### src/rtl/matmul_host_sequencer.sv
// Host-side initiator for the matrix accelerator: streams a buffered X operand
// vector over the load interface, then collects result words until finish.
module matmul_host_sequencer #(
  parameter int unsigned X_DEPTH = 32,
  parameter int unsigned X_AW    = 5,
  parameter int unsigned R_DEPTH = 16,
  parameter int unsigned R_AW    = 4,
  parameter int unsigned TIMEOUT = 4096
) (
  input  logic              clk,
  input  logic              rst,
  input  logic              cmd_go,
  input  logic              x_wr_en,
  input  logic [X_AW-1:0]   x_wr_addr,
  input  logic [7:0]        x_wr_data,
  input  logic [R_AW-1:0]   res_rd_addr,
  output logic [31:0]       res_rd_data,
  output logic [R_AW:0]     res_count,
  output logic              busy,
  output logic              done,
  output logic              err_timeout,
  output logic              err_overflow,
  output logic              start_in,
  output logic              valid_input,
  output logic [7:0]        X_load,
  output logic              cs_n,
  input  logic              ry,
  input  logic [31:0]       read_data,
  input  logic              finish
);

  localparam int unsigned RCW = R_AW + 1;
  localparam int unsigned TW  = (TIMEOUT > 1) ? $clog2(TIMEOUT) : 1;

  typedef enum logic [2:0] {
    S_IDLE,
    S_START,
    S_LOAD,
    S_COLLECT,
    S_DONE
  } state_t;

  state_t state, next_state;

  logic [7:0]  xbuf [X_DEPTH];
  logic [31:0] rbuf [R_DEPTH];

  logic [X_AW-1:0] idx, idx_d;
  logic [TW-1:0]   tcnt, tcnt_d;
  logic [RCW-1:0]  res_count_d;
  logic            err_timeout_d, err_overflow_d;
  logic            start_in_d, valid_input_d, cs_n_d, busy_d, done_d;
  logic [7:0]      x_load_d;
  logic            rbuf_we_c;
  logic [R_AW-1:0] rbuf_waddr_c;

  // State register
  always_ff @(posedge clk) begin
    if (rst) state <= S_IDLE;
    else     state <= next_state;
  end

  // Next-state logic
  always_comb begin
    next_state = state;
    case (state)
      S_IDLE:    if (cmd_go) next_state = S_START;
      S_START:   next_state = S_LOAD;
      S_LOAD:    if (idx == X_AW'(X_DEPTH - 1)) next_state = S_COLLECT;
      S_COLLECT: if (finish || (tcnt == TW'(TIMEOUT - 1))) next_state = S_DONE;
      S_DONE:    next_state = S_IDLE;
      default:   next_state = S_IDLE;
    endcase
  end

  // Output/datapath next values; outputs follow the state being entered
  always_comb begin
    idx_d          = idx;
    tcnt_d         = tcnt;
    res_count_d    = res_count;
    err_timeout_d  = err_timeout;
    err_overflow_d = err_overflow;
    x_load_d       = X_load;
    rbuf_we_c      = 1'b0;
    rbuf_waddr_c   = res_count[R_AW-1:0];

    case (state)
      S_IDLE: begin
        if (cmd_go) begin
          res_count_d    = '0;
          err_timeout_d  = 1'b0;
          err_overflow_d = 1'b0;
        end
      end
      S_START: idx_d = '0;
      S_LOAD: begin
        if (idx != X_AW'(X_DEPTH - 1)) idx_d = idx + X_AW'(1);
        tcnt_d = '0;
      end
      S_COLLECT: begin
        tcnt_d = tcnt + TW'(1);
        if (ry) begin
          if (res_count < RCW'(R_DEPTH)) begin
            rbuf_we_c   = 1'b1;
            res_count_d = res_count + RCW'(1);
          end else begin
            err_overflow_d = 1'b1;
          end
        end
        if (!finish && (tcnt == TW'(TIMEOUT - 1))) err_timeout_d = 1'b1;
      end
      default: ;
    endcase

    if (next_state == S_LOAD) x_load_d = xbuf[idx_d];

    start_in_d    = (next_state == S_START);
    valid_input_d = (next_state == S_LOAD);
    cs_n_d        = (next_state != S_COLLECT);
    busy_d        = (next_state != S_IDLE);
    done_d        = (next_state == S_DONE);
  end

  always_ff @(posedge clk) begin
    if (rst) begin
      idx          <= '0;
      tcnt         <= '0;
      res_count    <= '0;
      err_timeout  <= 1'b0;
      err_overflow <= 1'b0;
      start_in     <= 1'b0;
      valid_input  <= 1'b0;
      X_load       <= '0;
      cs_n         <= 1'b1;
      busy         <= 1'b0;
      done         <= 1'b0;
    end else begin
      idx          <= idx_d;
      tcnt         <= tcnt_d;
      res_count    <= res_count_d;
      err_timeout  <= err_timeout_d;
      err_overflow <= err_overflow_d;
      start_in     <= start_in_d;
      valid_input  <= valid_input_d;
      X_load       <= x_load_d;
      cs_n         <= cs_n_d;
      busy         <= busy_d;
      done         <= done_d;
    end
  end

  // X operand buffer: host writes only land while idle
  always_ff @(posedge clk) begin
    if (x_wr_en && (state == S_IDLE)) xbuf[x_wr_addr] <= x_wr_data;
  end

  always_ff @(posedge clk) begin
    if (rbuf_we_c) rbuf[rbuf_waddr_c] <= read_data;
  end

  always_ff @(posedge clk) begin
    if (rst) res_rd_data <= '0;
    else     res_rd_data <= rbuf[res_rd_addr];
  end

endmodule

### config.mk
export PLATFORM = asap7
export DESIGN_NAME = matmul_host_sequencer
export DESIGN_NICKNAME = d
export VERILOG_FILES = /design/src/rtl/matmul_host_sequencer.sv
export SDC_FILE = /design/constraint.sdc
export NUM_CORES = 1
export LEC_CHECK = 0
export BUFFER_PORTS_ARGS = -buffer_cell BUFx2_ASAP7_75t_R
export CAP_MARGIN = 10
export CELL_PAD_IN_SITES_DETAIL_PLACEMENT = 1
export CELL_PAD_IN_SITES_GLOBAL_PLACEMENT = 2
export CORE_ASPECT_RATIO = 1.1
export CORE_MARGIN = 1
export CORE_UTILIZATION = 38
export CORNER = WC
export CTS_CLUSTER_SIZE = 25
export DETAILED_ROUTE_END_ITERATION = 12
export GPL_ROUTABILITY_DRIVEN = 0
export MAX_ROUTING_LAYER = M5
export PLACE_DENSITY = 0.8
export SETUP_SLACK_MARGIN = 15.0
export SKIP_LAST_GASP = 1
export SYNTH_ARGS = -nofsm -noshare
export SYNTH_HDL_FRONTEND = slang
export SYNTH_SLANG_ARGS = --single-unit
### constraint.sdc
# times in ps, capacitances in fF
create_clock -name clk -period 530 [get_ports clk]
set_input_delay 106 -clock clk [delete_from_list [all_inputs] [get_ports clk]]
set_output_delay 106 -clock clk [all_outputs]
set_load 2 [all_outputs]
### asap7_excerpts/config.mk
# Excerpt of asap7/config.mk
# A value set with ?= is a default, which the design's own settings replace.
export DONT_USE_CELLS          = *x1p*_ASAP7* *xp*_ASAP7*
export DONT_USE_CELLS          += SDF* ICG*
export MIN_ROUTING_LAYER       ?= M2
export MIN_CLK_ROUTING_LAYER   ?= M4
export MAX_ROUTING_LAYER       ?= M7
### asap7_excerpts/tech.lef
# Excerpt of asap7/lef/asap7_tech_1x_201209.lef
LAYER M1
  TYPE ROUTING ;
  DIRECTION VERTICAL ;
  PITCH 0.036 ;
  WIDTH 0.018 ;
END M1
LAYER M2
  TYPE ROUTING ;
  DIRECTION HORIZONTAL ;
  WIDTH 0.018 ;
  PITCH 0.045 0.036 ;
END M2
LAYER M3
  TYPE ROUTING ;
  DIRECTION VERTICAL ;
  PITCH 0.036 ;
  WIDTH 0.018 ;
END M3
LAYER M4
  TYPE ROUTING ;
  DIRECTION HORIZONTAL ;
  PITCH 0.048 ;
  WIDTH 0.024 ;
END M4
LAYER M5
  TYPE ROUTING ;
  DIRECTION VERTICAL ;
  PITCH 0.048 ;
  WIDTH 0.024 ;
END M5
LAYER M6
  TYPE ROUTING ;
  DIRECTION HORIZONTAL ;
  PITCH 0.064 ;
  WIDTH 0.032 ;
END M6
LAYER M7
  TYPE ROUTING ;
  DIRECTION VERTICAL ;
  PITCH 0.064 ;
  WIDTH 0.032 ;
  TYPE ROUTING ;
  DIRECTION VERTICAL ;
END M7
# Excerpt of asap7/lef/asap7sc7p5t_28_R_1x_220121a.lef
SITE asap7sc7p5t
  CLASS CORE ;
  SIZE 0.054 BY 0.270 ;
END asap7sc7p5t
### asap7_excerpts/setRC.tcl
# Excerpt of asap7/setRC.tcl
# kohm/um and fF/um, for estimates until the routed wires are extracted.
set_layer_rc -layer M2 -resistance 4.62311E-02 -capacitance 1.84542E-01
set_layer_rc -layer M3 -resistance 3.63251E-02 -capacitance 1.53955E-01
set_layer_rc -layer M4 -resistance 2.03083E-02 -capacitance 1.89434E-01
set_layer_rc -layer M5 -resistance 1.93005E-02 -capacitance 1.71593E-01
set_layer_rc -layer M6 -resistance 1.18619E-02 -capacitance 1.76146E-01
set_layer_rc -layer M7 -resistance 1.25311E-02 -capacitance 1.47030E-01
set_wire_rc -signal -resistance 3.23151E-02 -capacitance 1.73323E-01
set_wire_rc -clock -resistance 5.13971E-02 -capacitance 1.44549E-01
### asap7_excerpts/cells.lib
/* Parts of the Liberty data used for synthesis and timing (excerpt, values as in the source).
   Cells: for some kinds of gate, the type with the most instances after synthesis of run 1. Some
   cells of the worst setup path after synthesis of run 1 are included. Some of that path's arcs
   have their delay table, with only the index points near the path's slews and loads. Of an arc's
   conditions, only those that set its delay on the path are kept. The other tables are samples, cut
   to their first index points. All files have the units and conditions of the first. Other cells,
   attributes and tables are omitted. */
/* asap7/lib/NLDM/asap7sc7p5t_AO_RVT_SS_nldm_211120.lib.gz */
library (asap7sc7p5t_AO_RVT_SS_nldm_211120) {
  delay_model : table_lookup;
  capacitive_load_unit (1,ff);
  leakage_power_unit : "1pW";
  time_unit : "1ps";
  voltage_unit : "1V";
  nom_temperature : 100;
  nom_voltage : 0.63;
  operating_conditions (PVT_0P63V_100C) {
    process : 1;
    temperature : 100;
    voltage : 0.63;
  }
  lu_table_template (delay_template_7x7_x1) {
    variable_1 : input_net_transition;
    variable_2 : total_output_net_capacitance;
  }
  power_lut_template (power_template_7x7_x1) {
    variable_1 : input_transition_time;
    variable_2 : total_output_net_capacitance;
  }
  cell (AO21x1_ASAP7_75t_R) {
    area : 0.08748;
    leakage_power () {
      value : 1595.57;
    }
    pin (Y) {
      direction : output;
      function : "(A1 * A2) + (B)";
      internal_power () {
        related_pin : "B";
        when : "(!A1 * !A2)";
        rise_power (power_template_7x7_x1) {
          index_1 ("5, 10, 20");
          index_2 ("0.72, 1.44, 2.88");
          values ( \
            "0.0825674, 0.085276, 0.087346", \
            "0.0801757, 0.0829891, 0.0852547", \
            "0.0757783, 0.0782676, 0.0810863" \
          );
        }
      }
    }
    pin (A1) {
      direction : input;
      capacitance : 0.514506;
    }
    pin (A2) {
      direction : input;
      capacitance : 0.528252;
    }
    pin (B) {
      direction : input;
      capacitance : 0.529141;
    }
  }
  cell (AO221x1_ASAP7_75t_R) {
    area : 0.1458;
    pin (Y) {
      direction : output;
      function : "(A1 * A2) + (B1 * B2) + (C)";
      timing () {
        related_pin : "C";
        timing_sense : positive_unate;
        timing_type : combinational;
        when : "(A1 * !A2 * B1 * !B2)";
        cell_fall (delay_template_7x7_x1) {
          index_1 ("20, 40");
          index_2 ("0.72, 1.44, 2.88");
          values ( \
            "47.9478, 53.4969, 62.5718", \
            "52.3965, 57.9364, 67.005" \
          );
        }
      }
    }
    pin (A1) {
      direction : input;
      capacitance : 0.437155;
    }
    pin (A2) {
      direction : input;
      capacitance : 0.404668;
    }
    pin (B1) {
      direction : input;
      capacitance : 0.483656;
    }
    pin (B2) {
      direction : input;
      capacitance : 0.451061;
    }
    pin (C) {
      direction : input;
      capacitance : 0.447895;
    }
  }
}
/* asap7/lib/NLDM/asap7sc7p5t_INVBUF_RVT_SS_nldm_220122.lib.gz */
library (asap7sc7p5t_INVBUF_RVT_SS_nldm_211120) {
  lu_table_template (delay_template_7x7_x1) {
    variable_1 : input_net_transition;
    variable_2 : total_output_net_capacitance;
  }
  cell (BUFx2_ASAP7_75t_R) {
    area : 0.0729;
    leakage_power () {
      value : 1885.9;
    }
    pin (Y) {
      direction : output;
      function : "A";
    }
    pin (A) {
      direction : input;
      capacitance : 0.5065;
    }
  }
  cell (BUFx6f_ASAP7_75t_R) {
    area : 0.1458;
    pin (Y) {
      direction : output;
      function : "A";
      timing () {
        related_pin : "A";
        timing_sense : positive_unate;
        timing_type : combinational;
        cell_rise (delay_template_7x7_x1) {
          index_1 ("40, 80");
          index_2 ("5.76, 11.52");
          values ( \
            "36.4116, 43.1712", \
            "45.89, 52.7456" \
          );
        }
      }
    }
    pin (A) {
      direction : input;
      capacitance : 1.11924;
    }
  }
  cell (INVx2_ASAP7_75t_R) {
    area : 0.05832;
    pin (Y) {
      direction : output;
      function : "!A";
      timing () {
        related_pin : "A";
        timing_sense : negative_unate;
        timing_type : combinational;
        cell_fall (delay_template_7x7_x1) {
          index_1 ("20, 40");
          index_2 ("1.44, 2.88");
          values ( \
            "12.669, 16.7959", \
            "17.0873, 22.8326" \
          );
        }
      }
    }
    pin (A) {
      direction : input;
      capacitance : 1.10936;
    }
  }
}
/* asap7/lib/NLDM/asap7sc7p5t_SEQ_RVT_SS_nldm_220123.lib */
library (asap7sc7p5t_SEQ_RVT_SS_nldm_220123) {
  power_lut_template (passive_power_template_7x1) {
    variable_1 : input_transition_time;
  }
  cell (DFFHQNx1_ASAP7_75t_R) {
    area : 0.2916;
    leakage_power () {
      value : 3148.24;
    }
    pin (QN) {
      direction : output;
      function : "IQN";
    }
    pin (CLK) {
      direction : input;
      capacitance : 0.446638;
      internal_power () {
        when : "(!D * !QN)";
        fall_power (passive_power_template_7x1) {
          index_1 ("5, 10, 20");
          values ( \
            "0.451302, 0.449199, 0.445102" \
          );
        }
      }
    }
    pin (D) {
      direction : input;
      capacitance : 0.524726;
    }
    ff (IQN,IQNN) {
      clocked_on : "CLK";
      next_state : "!D";
    }
  }
}
/* asap7/lib/NLDM/asap7sc7p5t_SIMPLE_RVT_SS_nldm_211120.lib.gz */
library (asap7sc7p5t_SIMPLE_RVT_SS_nldm_211120) {
  lu_table_template (delay_template_7x7_x1) {
    variable_1 : input_net_transition;
    variable_2 : total_output_net_capacitance;
  }
  cell (NOR2x1_ASAP7_75t_R) {
    area : 0.08748;
    leakage_power () {
      value : 1352.53;
    }
    pin (Y) {
      direction : output;
      function : "(!A * !B)";
    }
    pin (A) {
      direction : input;
      capacitance : 0.940205;
    }
    pin (B) {
      direction : input;
      capacitance : 0.955654;
    }
  }
  cell (OR4x1_ASAP7_75t_R) {
    area : 0.10206;
    pin (Y) {
      direction : output;
      function : "(A) + (B) + (C) + (D)";
      timing () {
        related_pin : "D";
        timing_sense : positive_unate;
        timing_type : combinational;
        cell_fall (delay_template_7x7_x1) {
          index_1 ("5, 10, 20");
          index_2 ("0.72, 1.44");
          values ( \
            "56.8821, 63.1783", \
            "57.9101, 64.2198", \
            "59.705, 66.0229" \
          );
        }
      }
    }
    pin (A) {
      direction : input;
      capacitance : 0.553988;
    }
    pin (B) {
      direction : input;
      capacitance : 0.50988;
    }
    pin (C) {
      direction : input;
      capacitance : 0.505853;
    }
    pin (D) {
      direction : input;
      capacitance : 0.524946;
    }
  }
}
; ---- Word-level counts from Yosys, hierarchy flattened
; Memory sizes are Yosys's and may differ from the RTL's. A register that Yosys moved wholly into a read port is not among the register bits.
; Index checks and enable logic that the tools add are counted.
[op_classes]
n_eq_ne = 15
reduce_logical = 11
add_sub_neg = 3
n_mux = 24
magnitude_cmp = 1
[op_table]
columns = operator, n
row1 = 12-bit case mux with 2 select lines, 1
row2 = 5-bit two-way mux, 4
row3 = 5-bit case mux with 2 select lines, 2
row4 = 12-bit by 1-bit adder with 12-bit output (second input constant), 1
row5 = 12-bit equality test (second input constant), 1
row6 = 3-bit case mux with 4 select lines, 1
row7 = 1-bit two-way mux, 11
row8 = 5-bit by 1-bit adder with 5-bit output (second input constant), 2
row9 = 2-bit inequality test (second input constant), 5
row10 = 3-bit by 2-bit equality test with 1-bit output (second input constant), 3
row11 = 3-bit two-way mux, 3
row12 = 4-bit AND reduction, 2
row13 = 3-bit by 1-bit equality test with 1-bit output (second input constant), 2
row14 = 5-bit equality test (second input constant), 1
row15 = 5-bit less-than comparator (second input constant), 1
row16 = 5-bit inequality test (second input constant), 1
row17 = 1-bit case mux with 2 select lines, 2
row18 = 2-bit nonzero test, 2
row19 = 3-bit equality test (second input constant), 1
row20 = 3-bit logical NOT, 1
row21 = 3-bit by 2-bit inequality test with 1-bit output (second input constant), 1
row22 = 3-bit AND reduction, 1
row23 = 3-bit nonzero test, 1
row24 = 1-bit logical AND, 2
row25 = other kinds (2), 2
[word_totals]
memories = 2
in_bits = 55
output_inout_bits = 52
word_cells = 67
ff_bits = 32
ramBits = 768
[mem_list]
columns = memory, depth, word_bits, read_ports, rd_clocked_by_memory_dff, write_ports, line
row1 = rbuf, 16, 32, 1, 1, 1, 46  ; logic [31:0] rbuf [R_DEPTH];
row2 = xbuf, 32, 8, 1, 1, 1, 45  ; logic [7:0] xbuf [X_DEPTH];

; ---- Logic depth before layout (Yosys ltp)
; Gate-level depths: netlist of run 1.
[logic_depth]
word_depth = 6
ltp_mapped = 11
depth_no_buf = 8

; ---- Worst setup path after synthesis of run 1
; No wires, ideal clock.
[synth_path]
path_type = reg-to-reg
from = register state[0]
to = register X_load[4], read port of xbuf
n_path_buf = 3
path_stages_with_launch = 12
setup_time_ps = 29.8
setup_slack_ps = -10.9
period_less_slack_ps = 540.9
required_time_ps = 500.2
arrival_time_ps = 511.0
path_cell_list = DFFHQNx1 > BUFx6f > INVx2 > OR4x1 > AO21x1 > BUFx6f > AND2x4 > BUFx2 > AO221x1 > AO33x2 > NOR2x1 > AO221x1
[synth_between]
elab_chain_len = 3
elab_cells_between_ends = 10
classes_between = eq/ne: 4 / mux: 5 / reduce/logical: 1
[synth_lines]
columns = item, line
row1 = start: declaration, 43  ; state_t state, next_state;
row2 = start signal: assignment, 60  ; else state <= next_state;
row3 = 3-bit by 2-bit equality test with 1-bit output (tied with other cells), 66  ; case (state)
row4 = 3-bit case mux with 4 select lines, 66
row5 = 3-bit by 2-bit equality test with 1-bit output, 115  ; if (next_state == S_LOAD) x_load_d = xbuf[idx_d];
row6 = end: declaration, 25  ; output logic [7:0] X_load,
; Parallel ways exist; a longest one is shown, timed or not.
; A chain may end at the register's enable or synchronous reset.

; ---- Worst setup path after layout of run 1
; Ends and elaborated chain as after synthesis.

; ---- The excerpt's cells in the synthesized netlist of run 1
[synth_cell_usage]
columns = cell, n, area_um2
row1 = AO21x1, 976, 85.380
row2 = DFFHQNx1, 839, 244.652
row3 = NOR2x1, 769, 67.272
row4 = BUFx2, 319, 23.255
row5 = AO221x1, 72, 10.498
row6 = BUFx6f, 12, 1.750
row7 = OR4x1, 7, 0.714
row8 = INVx2, 2, 0.117
row9 = types not in the excerpt (28), 1297, 119.818
row10 = total, 4293, 553.457

; ---- Worst setup path after synthesis of run 1, arc by arc
; No wires, ideal clock.
[synth_launch]
path_type = reg-to-reg
launch_clk_at_ps = 0.0
[synth_arcs]
columns = cell, arc, edges, input_slew_ps, load_cap_fF, arc_delay_ps
row1 = DFFHQNx1, CLK -> QN, rise -> rise, 0.0, 2.53, 84.2
row2 = BUFx6f, A -> Y, rise -> rise, 54.1, 5.80, 39.8
row3 = INVx2, A -> Y, rise -> fall, 21.2, 2.04, 14.7
row4 = OR4x1, D -> Y, fall -> fall, 15.0, 0.53, 57.1
row5 = AO21x1, A2 -> Y, fall -> fall, 20.4, 2.01, 40.5
row6 = BUFx6f, A -> Y, fall -> fall, 28.4, 4.87, 34.1
row7 = AND2x4, A -> Y, fall -> fall, 15.8, 6.04, 37.4
row8 = BUFx2, A -> Y, fall -> fall, 22.6, 4.48, 42.9
row9 = AO221x1, C -> Y, fall -> fall, 29.5, 0.39, 47.5
row10 = AO33x2, A2 -> Y, fall -> fall, 16.0, 0.94, 61.0
row11 = NOR2x1, A -> Y, fall -> rise, 22.2, 0.45, 17.0
row12 = AO221x1, B2 -> Y, rise -> rise, 17.2, 0.52, 34.8
[synth_path_end]
arrival_time_ps = 511.0
required_time_ps = 500.2
setup_slack_ps = -10.9

==> metrics.cfg, run 1 <==
[clocking]
tritoncts=done
cts.sinks=839
cts.clk_slew.worst_paths_ps=28
cts-root-buf=BUFx8
clk_latency_ps=157
htreeDepth=2
cts_buffers=49
cts_buffer_depth=3

[sta]
fin_crit_sh=1.058
setup_violations=8
rsz0062_at_grt=true
max_freq_mhz=1783
finClkSkew_ps=20.26
slew_violations=0
relSlewSlack=0.2446
setup_ws_ps=-30.73
worst_pin_slew_ps=241.7
final_hold_viol_count=0
period_needed_ps=560.7

[route]
ant_nets=0
drt-vias-per-instance=7.887
vias=37260
dr.pass1.iters=4
m4WireLength_um=878
drc_errors=0
wl_m2_mm=5.917
routed_wirelength_mm=14.03
wl_per_cell_um=2.969
wl_m3_mm=6.947
drt-initial-drc-count=976

[min_path]
worstHoldStart=read_data[21]
hold_depth=2
hold_path_class=input port to flip-flop
min_to=rbuf[13][21]

[critical_path]
path_common_cell=BUFx6f
required_ps=674
cp_top_family=compound AO/OA/AOI/OAI gates
path_class=flip-flop to flip-flop
path_cells=BUFx6f > INVx4 > OR3x1 > AO211x2 > BUFx6f > AND2x6 > OA211x2 > OA33x2 > AND3x1 > AO221x1
ff2ff_path_depth=10
start_kind=flip-flop
cp_max_fo=28
cp.arrival_ps=705
end_kind=flip-flop
r2r_start=state[0]
cp_slowest_cell=DFFHQNx1
cp_slowest_stage_delay_ps=103
crit_buf_inv=3
worstReg2RegEnd=X_load[4]
r2r_slack_ps=-31

[final_layout]
layout.nets=4376
syn2layout_area_growth_pct=8.124
fin_util=0.4149
n_antenna_cell=0
layout-drive-gt1-share=0.2498
final_area_um2=598.4

[die]
die_y_um=42.03
initial_utilization=0.3837
rows=147
dieArea_um2=1613
core_area_um2=1442
die_x_um=38.39
io-pin-count=107

[global_route]
busiest_layer=M2
use_m2=0.2397
grt_pass1_vias=33700
grt_max_degree=42
grt_usage=0.1297
grt_pass1_wl_mm=20.28
use_m4=0.01630
m3_usage=0.2110
overflow=0

[place]
io_buffers=106
dp_hpwl_mm=9.239
placed_cell_area_um2=565.1

[logic_synthesis]
yosys_warnings=1
yosys.cell_types.count=36
seq_area_frac_synth=0.4420
syn-instance-count=4293
netlist_area_um2=553.5
synth_nets=4348
yosys_register_bits=839
synth.avg_cell_area_um2=0.1289

[power_and_ir_drop]
p_leak_nw=8102
power.density_nw_per_um2=6152
ir_drop_mv=2.634

[status]
violations=setup timing
status=finished with violations

[flow_run]
drv_cap=0

[worst register-to-register path, stage by stage (launching register included)]
cell      delay [ps]
DFFHQNx1         103
BUFx6f            40
INVx4             12
OR3x1             52
AO211x2           46
BUFx6f            32
AND2x6            52
OA211x2           76
OA33x2            64
AND3x1            29
AO221x1           45
[power breakdown]
| part | switching, mW | total, mW | internal, mW | leakage (nW) |
|---|---|---|---|---|
| logic | 0.290 | 0.649 | 0.354 | 4940 |
| registers | 0.128 | 1.90 | 1.77 | 2730 |
| clock network | 0.535 | 1.13 | 0.595 | 427 |
| total | 0.954 | 3.68 | 2.72 | 8100 |
[synthesized netlist by cell type]
| cell | n | area, um2 |
|---|---|---|
| BUFx4f | 3 | 0.3499 |
| AO21x1 | 976 | 85.38 |
| OAI21x1 | 135 | 15.75 |
| BUFx2 | 319 | 23.26 |
| OR5x1 | 1 | 0.1166 |
| AO211x2 | 1 | 0.2333 |
| AND2x2 | 271 | 23.71 |
| XOR2x1 | 1 | 0.1750 |
| BUFx4 | 1 | 0.1021 |
| OA33x2 | 16 | 2.333 |
| AND5x1 | 3 | 0.3499 |
| DFFHQNx1 | 839 | 244.7 |
| AOI211x1 | 3 | 0.5249 |
| AOI22x1 | 1 | 0.1458 |
| AO32x2 | 1 | 0.1312 |
| INVx1 | 187 | 8.179 |
| OA21x2 | 143 | 14.59 |
| OA211x2 | 152 | 17.73 |
| INVx2 | 2 | 0.1166 |
| AND3x1 | 114 | 9.973 |
| OR4x1 | 7 | 0.7144 |
| AND2x4 | 2 | 0.2916 |
| BUFx3 | 54 | 4.724 |
| AO221x1 | 72 | 10.50 |
| OR3x1 | 17 | 1.487 |
| NOR3x1 | 1 | 0.1604 |
| BUFx6f | 12 | 1.750 |
| AND4x1 | 8 | 0.8165 |
| XNOR2x2 | 4 | 0.6415 |
| NAND2x1 | 134 | 11.72 |
| OR2x2 | 4 | 0.3499 |
| NOR2x1 | 769 | 67.27 |
| AOI21x1 | 22 | 2.566 |
| OA31x2 | 1 | 0.2187 |
| AO32x1 | 1 | 0.1166 |
| AO33x2 | 16 | 2.333 |
[cell usage in the layout, fill, tap and decap left out, types with 3 or more instances in the layout]
cell type | Yosys | layout
AO33x2 | 16 | 16
AND4x1 | 8 | 7
INVx3 | 0 | 8
BUFx5 | 0 | 8
AND2x4 | 2 | 25
OA21x2 | 143 | 143
BUFx10 | 0 | 12
OR2x2 | 4 | 4
BUFx16f | 0 | 44
OR3x1 | 17 | 15
BUFx3 | 54 | 42
OA33x2 | 16 | 16
INVx2 | 2 | 3
NOR2x1 | 769 | 769
INVx4 | 0 | 3
AND3x4 | 0 | 7
BUFx6f | 12 | 76
OAI21x1 | 135 | 135
INVx1 | 187 | 182
AND2x2 | 271 | 248
AO221x1 | 72 | 72
BUFx4f | 3 | 21
OR4x1 | 7 | 7
AOI21x1 | 22 | 22
AND3x1 | 114 | 105
BUFx2 | 319 | 193
XNOR2x2 | 4 | 4
NAND2x2 | 0 | 4
NAND2x1 | 134 | 130
BUFx12f | 0 | 31
OA211x2 | 152 | 152
DFFHQNx1 | 839 | 839
AOI211x1 | 3 | 3
AO21x1 | 976 | 975
BUFx8 | 0 | 7
[state kept, by name, indices dropped and copies added, names as in the netlist]
| signal | flops |
|---|---|
| rbuf | 512 |
| res_rd_data | 32 |
| err_timeout | 1 |
| tcnt | 12 |
| X_load | 8 |
| res_count | 5 |
| valid_input | 1 |
| busy | 1 |
| xbuf | 256 |
| err_overflow | 1 |
| cs_n | 1 |
| idx | 5 |
| state | 3 |
| start_in | 1 |
[timing repair]
action | 4_1_cts | 5_1_grt
cloned | 4 | 14
setup buffers | 5 | 15
pin swaps | 5 | 7
hold endpoints to repair | 2 | 1
endpoints found under the setup margin | 546 | 497
gates resized for setup | 63 | 115
hold buffers | 1 | 1
[worst max path at each step]
| stage | from | to | slack, ps | cells after the start |
|---|---|---|---|---|
| floorplan | tcnt[0] | cs_n | -1 | 8 |
| global placement | state[0] | X_load[3] | -28 | 10 |
| detailed placement | state[0] | X_load[7] | -33 | 10 |
| CTS | state[0] | X_load[5] | -29 | 10 |
| global route | state[0] | X_load[3] | -44 | 10 |
| finish | state[0] | X_load[4] | -31 | 10 |
[metal layers]
layer  vias to the layer above  part of all wire
M4                         158             0.063
M6                           0                 0
M2                       21200              0.42
M5                           0             0.020
M1                       14510                 -
M3                        1395              0.50
M7                           -                 0
[cell families (layout without fill, tap and decap cells)]
group | after synthesis | after routing | share of synthesized area
AOI/OAI and AO/OA | 1540 | 1540 | 0.2756
DFF | 839 | 839 | 0.4420
buffers and inverters | 578 | 640 | 0.06952
and+or+nand+nor | 1331 | 1332 | 0.2113
xor gates and xnor gates | 5 | 5 | 0.001475
[through the flow]
step	TNS, ps	worst slack (ps)	power [mW]	instances	hold WS, ps
after floorplan	-4.203	-1.429	2.462	4293	74.36
after global placement	-661.4	-28.28	2.579	4598	77.71
after detailed placement	-900.1	-33.27	2.582	4598	79.49
after CTS	-261.9	-29.13	3.688	4694	0.1993
after global routing	-344.1	-44.18	3.780	4724	2.832
final	-230.2	-30.73	3.681	4724	14.87
[layout make-up]
type	instances	area, um2
fill	8502	844.0
sequential	839	244.7
tap	368	10.73
inverter	189	8.471
multi-input combinational	2877	273.2
clock inverter	14	2.304
clock buffer	72	18.75
timing repair buffer	365	40.36
Note: power is estimated with default switching activity, not from simulation.
==> run 2: changes to the inputs <==
Settings changed: CORE_UTILIZATION 38 to 40.
Clock period 530 ps to 700 ps, I/O delays scaled along.
==> metrics.cfg, run 2 (synthesized netlist as in run 1, its figures left out) <==
[final_layout]
final_common_cell=AO21x1
syn2layout_area_growth_pct=3.815
layout.nets=4225
final_area_um2=574.6
fin_util=0.4172
nFillCells=8189
multi_input_area_um2=270.3
top_regs=rbuf x512, xbuf x256, res_rd_data x32
final_cell_mix=976 x AO21x1, 839 x DFFHQNx1, 769 x NOR2x1, 271 x AND2x2, 182 x INVx1
regMostFlops=rbuf
n_antenna_cell=0
layout-drive-gt1-share=0.2191
largest_reg_flops=512
ff_latch_area_um2=244.7

[clocking]
clk_latency_ps=155
cts_hold_buf=0
post_cts.repair.setup_buffers=0
cts_buffer_depth=3
cts.sinks=839
htreeDepth=2
tritoncts=done
cts-root-buf=BUFx8
cts_buffers=48
cts_resized=0
cts.clk_slew.worst_paths_ps=24

[route]
wl_m3_mm=6.606
wl_m2_mm=5.801
dr.pass1.iters=4
drt-initial-drc-count=854
wl_per_cell_um=2.961
m4WireLength_um=812
drt-vias-per-instance=7.987
ant_nets=0
routed_wirelength_mm=13.53
drc_errors=0
vias=36490

[critical_path]
cp_slowest_cell=DFFHQNx1
crit_cells=9
cp_slowest_stage_delay_ps=121
cp_top_family=compound AO/OA/AOI/OAI gates
path_class=flip-flop to flip-flop
end_kind=flip-flop
path_cells=INVx2 > OR3x1 > AO211x2 > NAND2x1 > BUFx2 > OA211x2 > OA33x2 > AND3x1 > AO221x1
crit_buf_inv=2
ff2ff_path_depth=9
cp.arrival_ps=784
start_kind=flip-flop
cp_max_fo=32
required_ps=844

[power_and_ir_drop]
ir_drop_mv=1.838
p_leak_nw=7219
power.density_nw_per_um2=4844
power.total_mw=2.783

[die]
die_x_um=37.47
core_area_um2=1377
rows=144
io-pin-count=107
dieArea_um2=1537
initial_utilization=0.4018
die_y_um=41.01

[sta]
slew_violations=0
period_needed_ps=640.5
max_freq_mhz=1561
worst_pin_slew_ps=254.7
setup_violations=0
finClkSkew_ps=19.37
final_hold_viol_count=0
fin_crit_sh=0.9151
relSlewSlack=0.2040
rsz0062_at_grt=false
fin_tns_setup_ps=0

[min_path]
hold_path_class=input port to flip-flop
hold_depth=3

[global_route]
grt_pass1_wl_mm=19.95
grt_usage=0.1347
grt_pass1_vias=33650
grt_max_degree=66
overflow=0

[flow_run]
drv_cap=0

[status]
status=finished clean

[place]
placed_cell_area_um2=553.2
dp_hpwl_mm=8.396
io_buffers=106

run 2: changes by cell type in the layout (fill, tap and decap cells not counted), sizes merged:
cell / change
AND2: -1
INV: -3
BUF: -141
CKINVDC: -3
run 2: tightest hold or removal path, stage by stage:
cell	delay (ps)
BUFx2	24
OR3x1	28
AOI21x1	16
run 2: area by class of cell:
type,count,share of cell area
inverter,189,0.01469
clock inverter,8,0.001751
clock buffer,80,0.03545
multi-input combinational,2876,0.4705
tap,361,0.01832
timing repair buffer,216,0.03350
sequential,839,0.4258
run 2: worst paths after layout:
check,from,end,slack (ps)
worst min-delay path,finish,state[1],37
worst max register to register,state[2],X_load[2],59
worst min register to register,xbuf[0][2],xbuf[0][2],77
worst max-delay path,state[2],X_load[2],59
run 2: layer usage:
layer | vias to the layer above | track usage | part of all wire
M7 | - | - | 0
M2 | 20850 | 0.2490 | 0.43
M6 | 0 | - | 0
M3 | 1301 | 0.2175 | 0.49
M4 | 137 | 0.01633 | 0.060
M1 | 14210 | - | -
M5 | 0 | 0.01829 | 0.023
run 2: through the flow:
stage	instances	hold slack [ps]	worst slack (ps)
after floorplan	4293	74.36	159.1
after global placement	4481	77.19	83.83
after detailed placement	4481	77.37	74.89
after CTS	4569	24.50	66.61
after global routing	4569	23.56	33.97
final	4569	37.05	59.46
run 2: power breakdown:
| group | total (mW) | leakage [nW] | switching (mW) | internal, mW |
|---|---|---|---|---|
| Clock | 0.882 | 447 | 0.401 | 0.481 |
| Sequential | 1.43 | 2730 | 0.0886 | 1.34 |
| Combinational | 0.470 | 4040 | 0.212 | 0.254 |
| Total | 2.78 | 7220 | 0.701 | 2.07 |
==> run 3: changes to the inputs <==
Settings changed: RECOVER_POWER set to 50.
==> metrics.cfg, run 3 (synthesized netlist as in run 1, its figures left out) <==
[route]
ant_nets=0
vias=36530
wl_per_cell_um=2.961
drc_errors=0
routed_wirelength_mm=13.53
dr.pass1.iters=5
drt-vias-per-instance=7.995
drt-initial-drc-count=818

[sta]
finClkSkew_ps=19.20
max_freq_mhz=1512
fin_tns_setup_ps=0
period_needed_ps=661.4
relSlewSlack=-0.2847
setup_violations=0
fin_crit_sh=0.9449
rsz0062_at_grt=false
final_hold_viol_count=0
slew_violations=43
worst_pin_slew_ps=411.1

[critical_path]
cp_slowest_stage_delay_ps=118
start_kind=flip-flop
cp_slowest_cell=DFFHQNx1
cp.arrival_ps=804
end_kind=flip-flop
r2r_start=state[2]
required_ps=843
cp_max_fo=33
path_cells=INVx1 > OR3x1 > AO211x2 > NAND2x1 > BUFx2 > OA211x2 > OA33x2 > AND3x1 > AO221x1
path_class=flip-flop to flip-flop
crit_start=state[2]

[global_route]
grt_pass1_wl_mm=19.95
grt_usage=0.1347
overflow=0
grt_pass1_vias=33650
grt_max_degree=66

[clocking]
cts_buffer_depth=3
tritoncts=done
cts_resized=0
clk_latency_ps=152
cts.clk_slew.worst_paths_ps=24
cts-root-buf=BUFx8
cts.sinks=839
htreeDepth=2
cts_hold_buf=0
cts_buffers=48
post_cts.repair.setup_buffers=0

[place]
post-place-cells=4481
dp_hpwl_mm=8.396
io_buffers=106

[power_and_ir_drop]
ir_drop_mv=1.840
p_leak_nw=7196
power.density_nw_per_um2=4849

[status]
status=finished with violations
violations=slew limit

[final_layout]
layout.cells.non_filler=4569
n_antenna_cell=0
top_regs=rbuf x512, xbuf x256, res_rd_data x32
regMostFlops=rbuf
layout.nets=4225
syn2layout_area_growth_pct=3.696
final_cell_mix=976 x AO21x1, 839 x DFFHQNx1, 769 x NOR2x1, 271 x AND2x2, 184 x INVx1
largest_reg_flops=512
final_common_cell=AO21x1
layout-drive-gt1-share=0.2186

[min_path]
hold_path_class=input port to flip-flop
worstHoldStart=finish

[die]
io-pin-count=107
dieArea_um2=1537
rows=144
core_area_um2=1377
initial_utilization=0.4018
die_x_um=37.47
die_y_um=41.01

[flow_run]
drv_cap=0

==> run 3: changes by cell type in the layout (fill, tap and decap cells not counted) <==
cell    previous run  this run
BUFx8              7         6
BUFx5             14        12
BUFx2            152       159
BUFx3             22        24
BUFx6f            32        26
INVx2              4         3
INVx4              2         1
INVx1            182       184
==> run 3: path summary, 6_finish.rpt <==
path	endpoint	cells past startpoint	slack (ps)
max	X_load[7]	9	39
min	state[1]	3	36
max reg2reg	X_load[7]	9	39
min reg2reg	xbuf[0][2]	1	77
==> run 3: through the flow <==
step / power [mW] / instance area, um2 / util / hold slack, ps / setup slack, ps
after floorplan: 1.865 / 553.5 / - / 74.36 / 159.1
after global placement: 1.934 / 553.2 / 0.4017 / 77.19 / 83.83
after detailed placement: 1.936 / 553.2 / 0.4017 / 77.37 / 74.89
after CTS: 2.796 / 574.6 / 0.4172 / 24.50 / 66.61
after global routing: 2.858 / 573.9 / 0.4167 / 23.56 / 18.04
final: 2.783 / 573.9 / 0.4167 / 36.09 / 38.57
==> run 3: layout make-up <==
type	count	area (um2)
flip-flops and latches	839	244.7
fillers	8195	803.4
inverters	189	8.384
repair buffers	216	18.65
multi-input cells	2876	270.3
clock buffers	80	20.37
clock inverters	8	1.006
well taps	361	10.53
==> run 3: critical path: cells and delay by family, from the launching register on <==
kind            cells  cell delay, ps
flops               1             118
simple gates        3             105
compound gates      4             277
buf+inv             2             146
==> run 3: where the power goes <==
part | leakage (nW) | internal [mW] | switching, mW
sequential | 2730 | 1.34 | 0.0886
clock | 447 | 0.481 | 0.401
combinational | 4010 | 0.254 | 0.212
==> run 3: per-layer routing <==
layer  vias up  wire (um)  global-route usage
M1       14210          -                   -
M2       20860       5778              0.2490
M3        1328       6622              0.2175
M4         136        829             0.01633
M5           0        297             0.01829
M6           0          0                   -
M7           -          0                   -
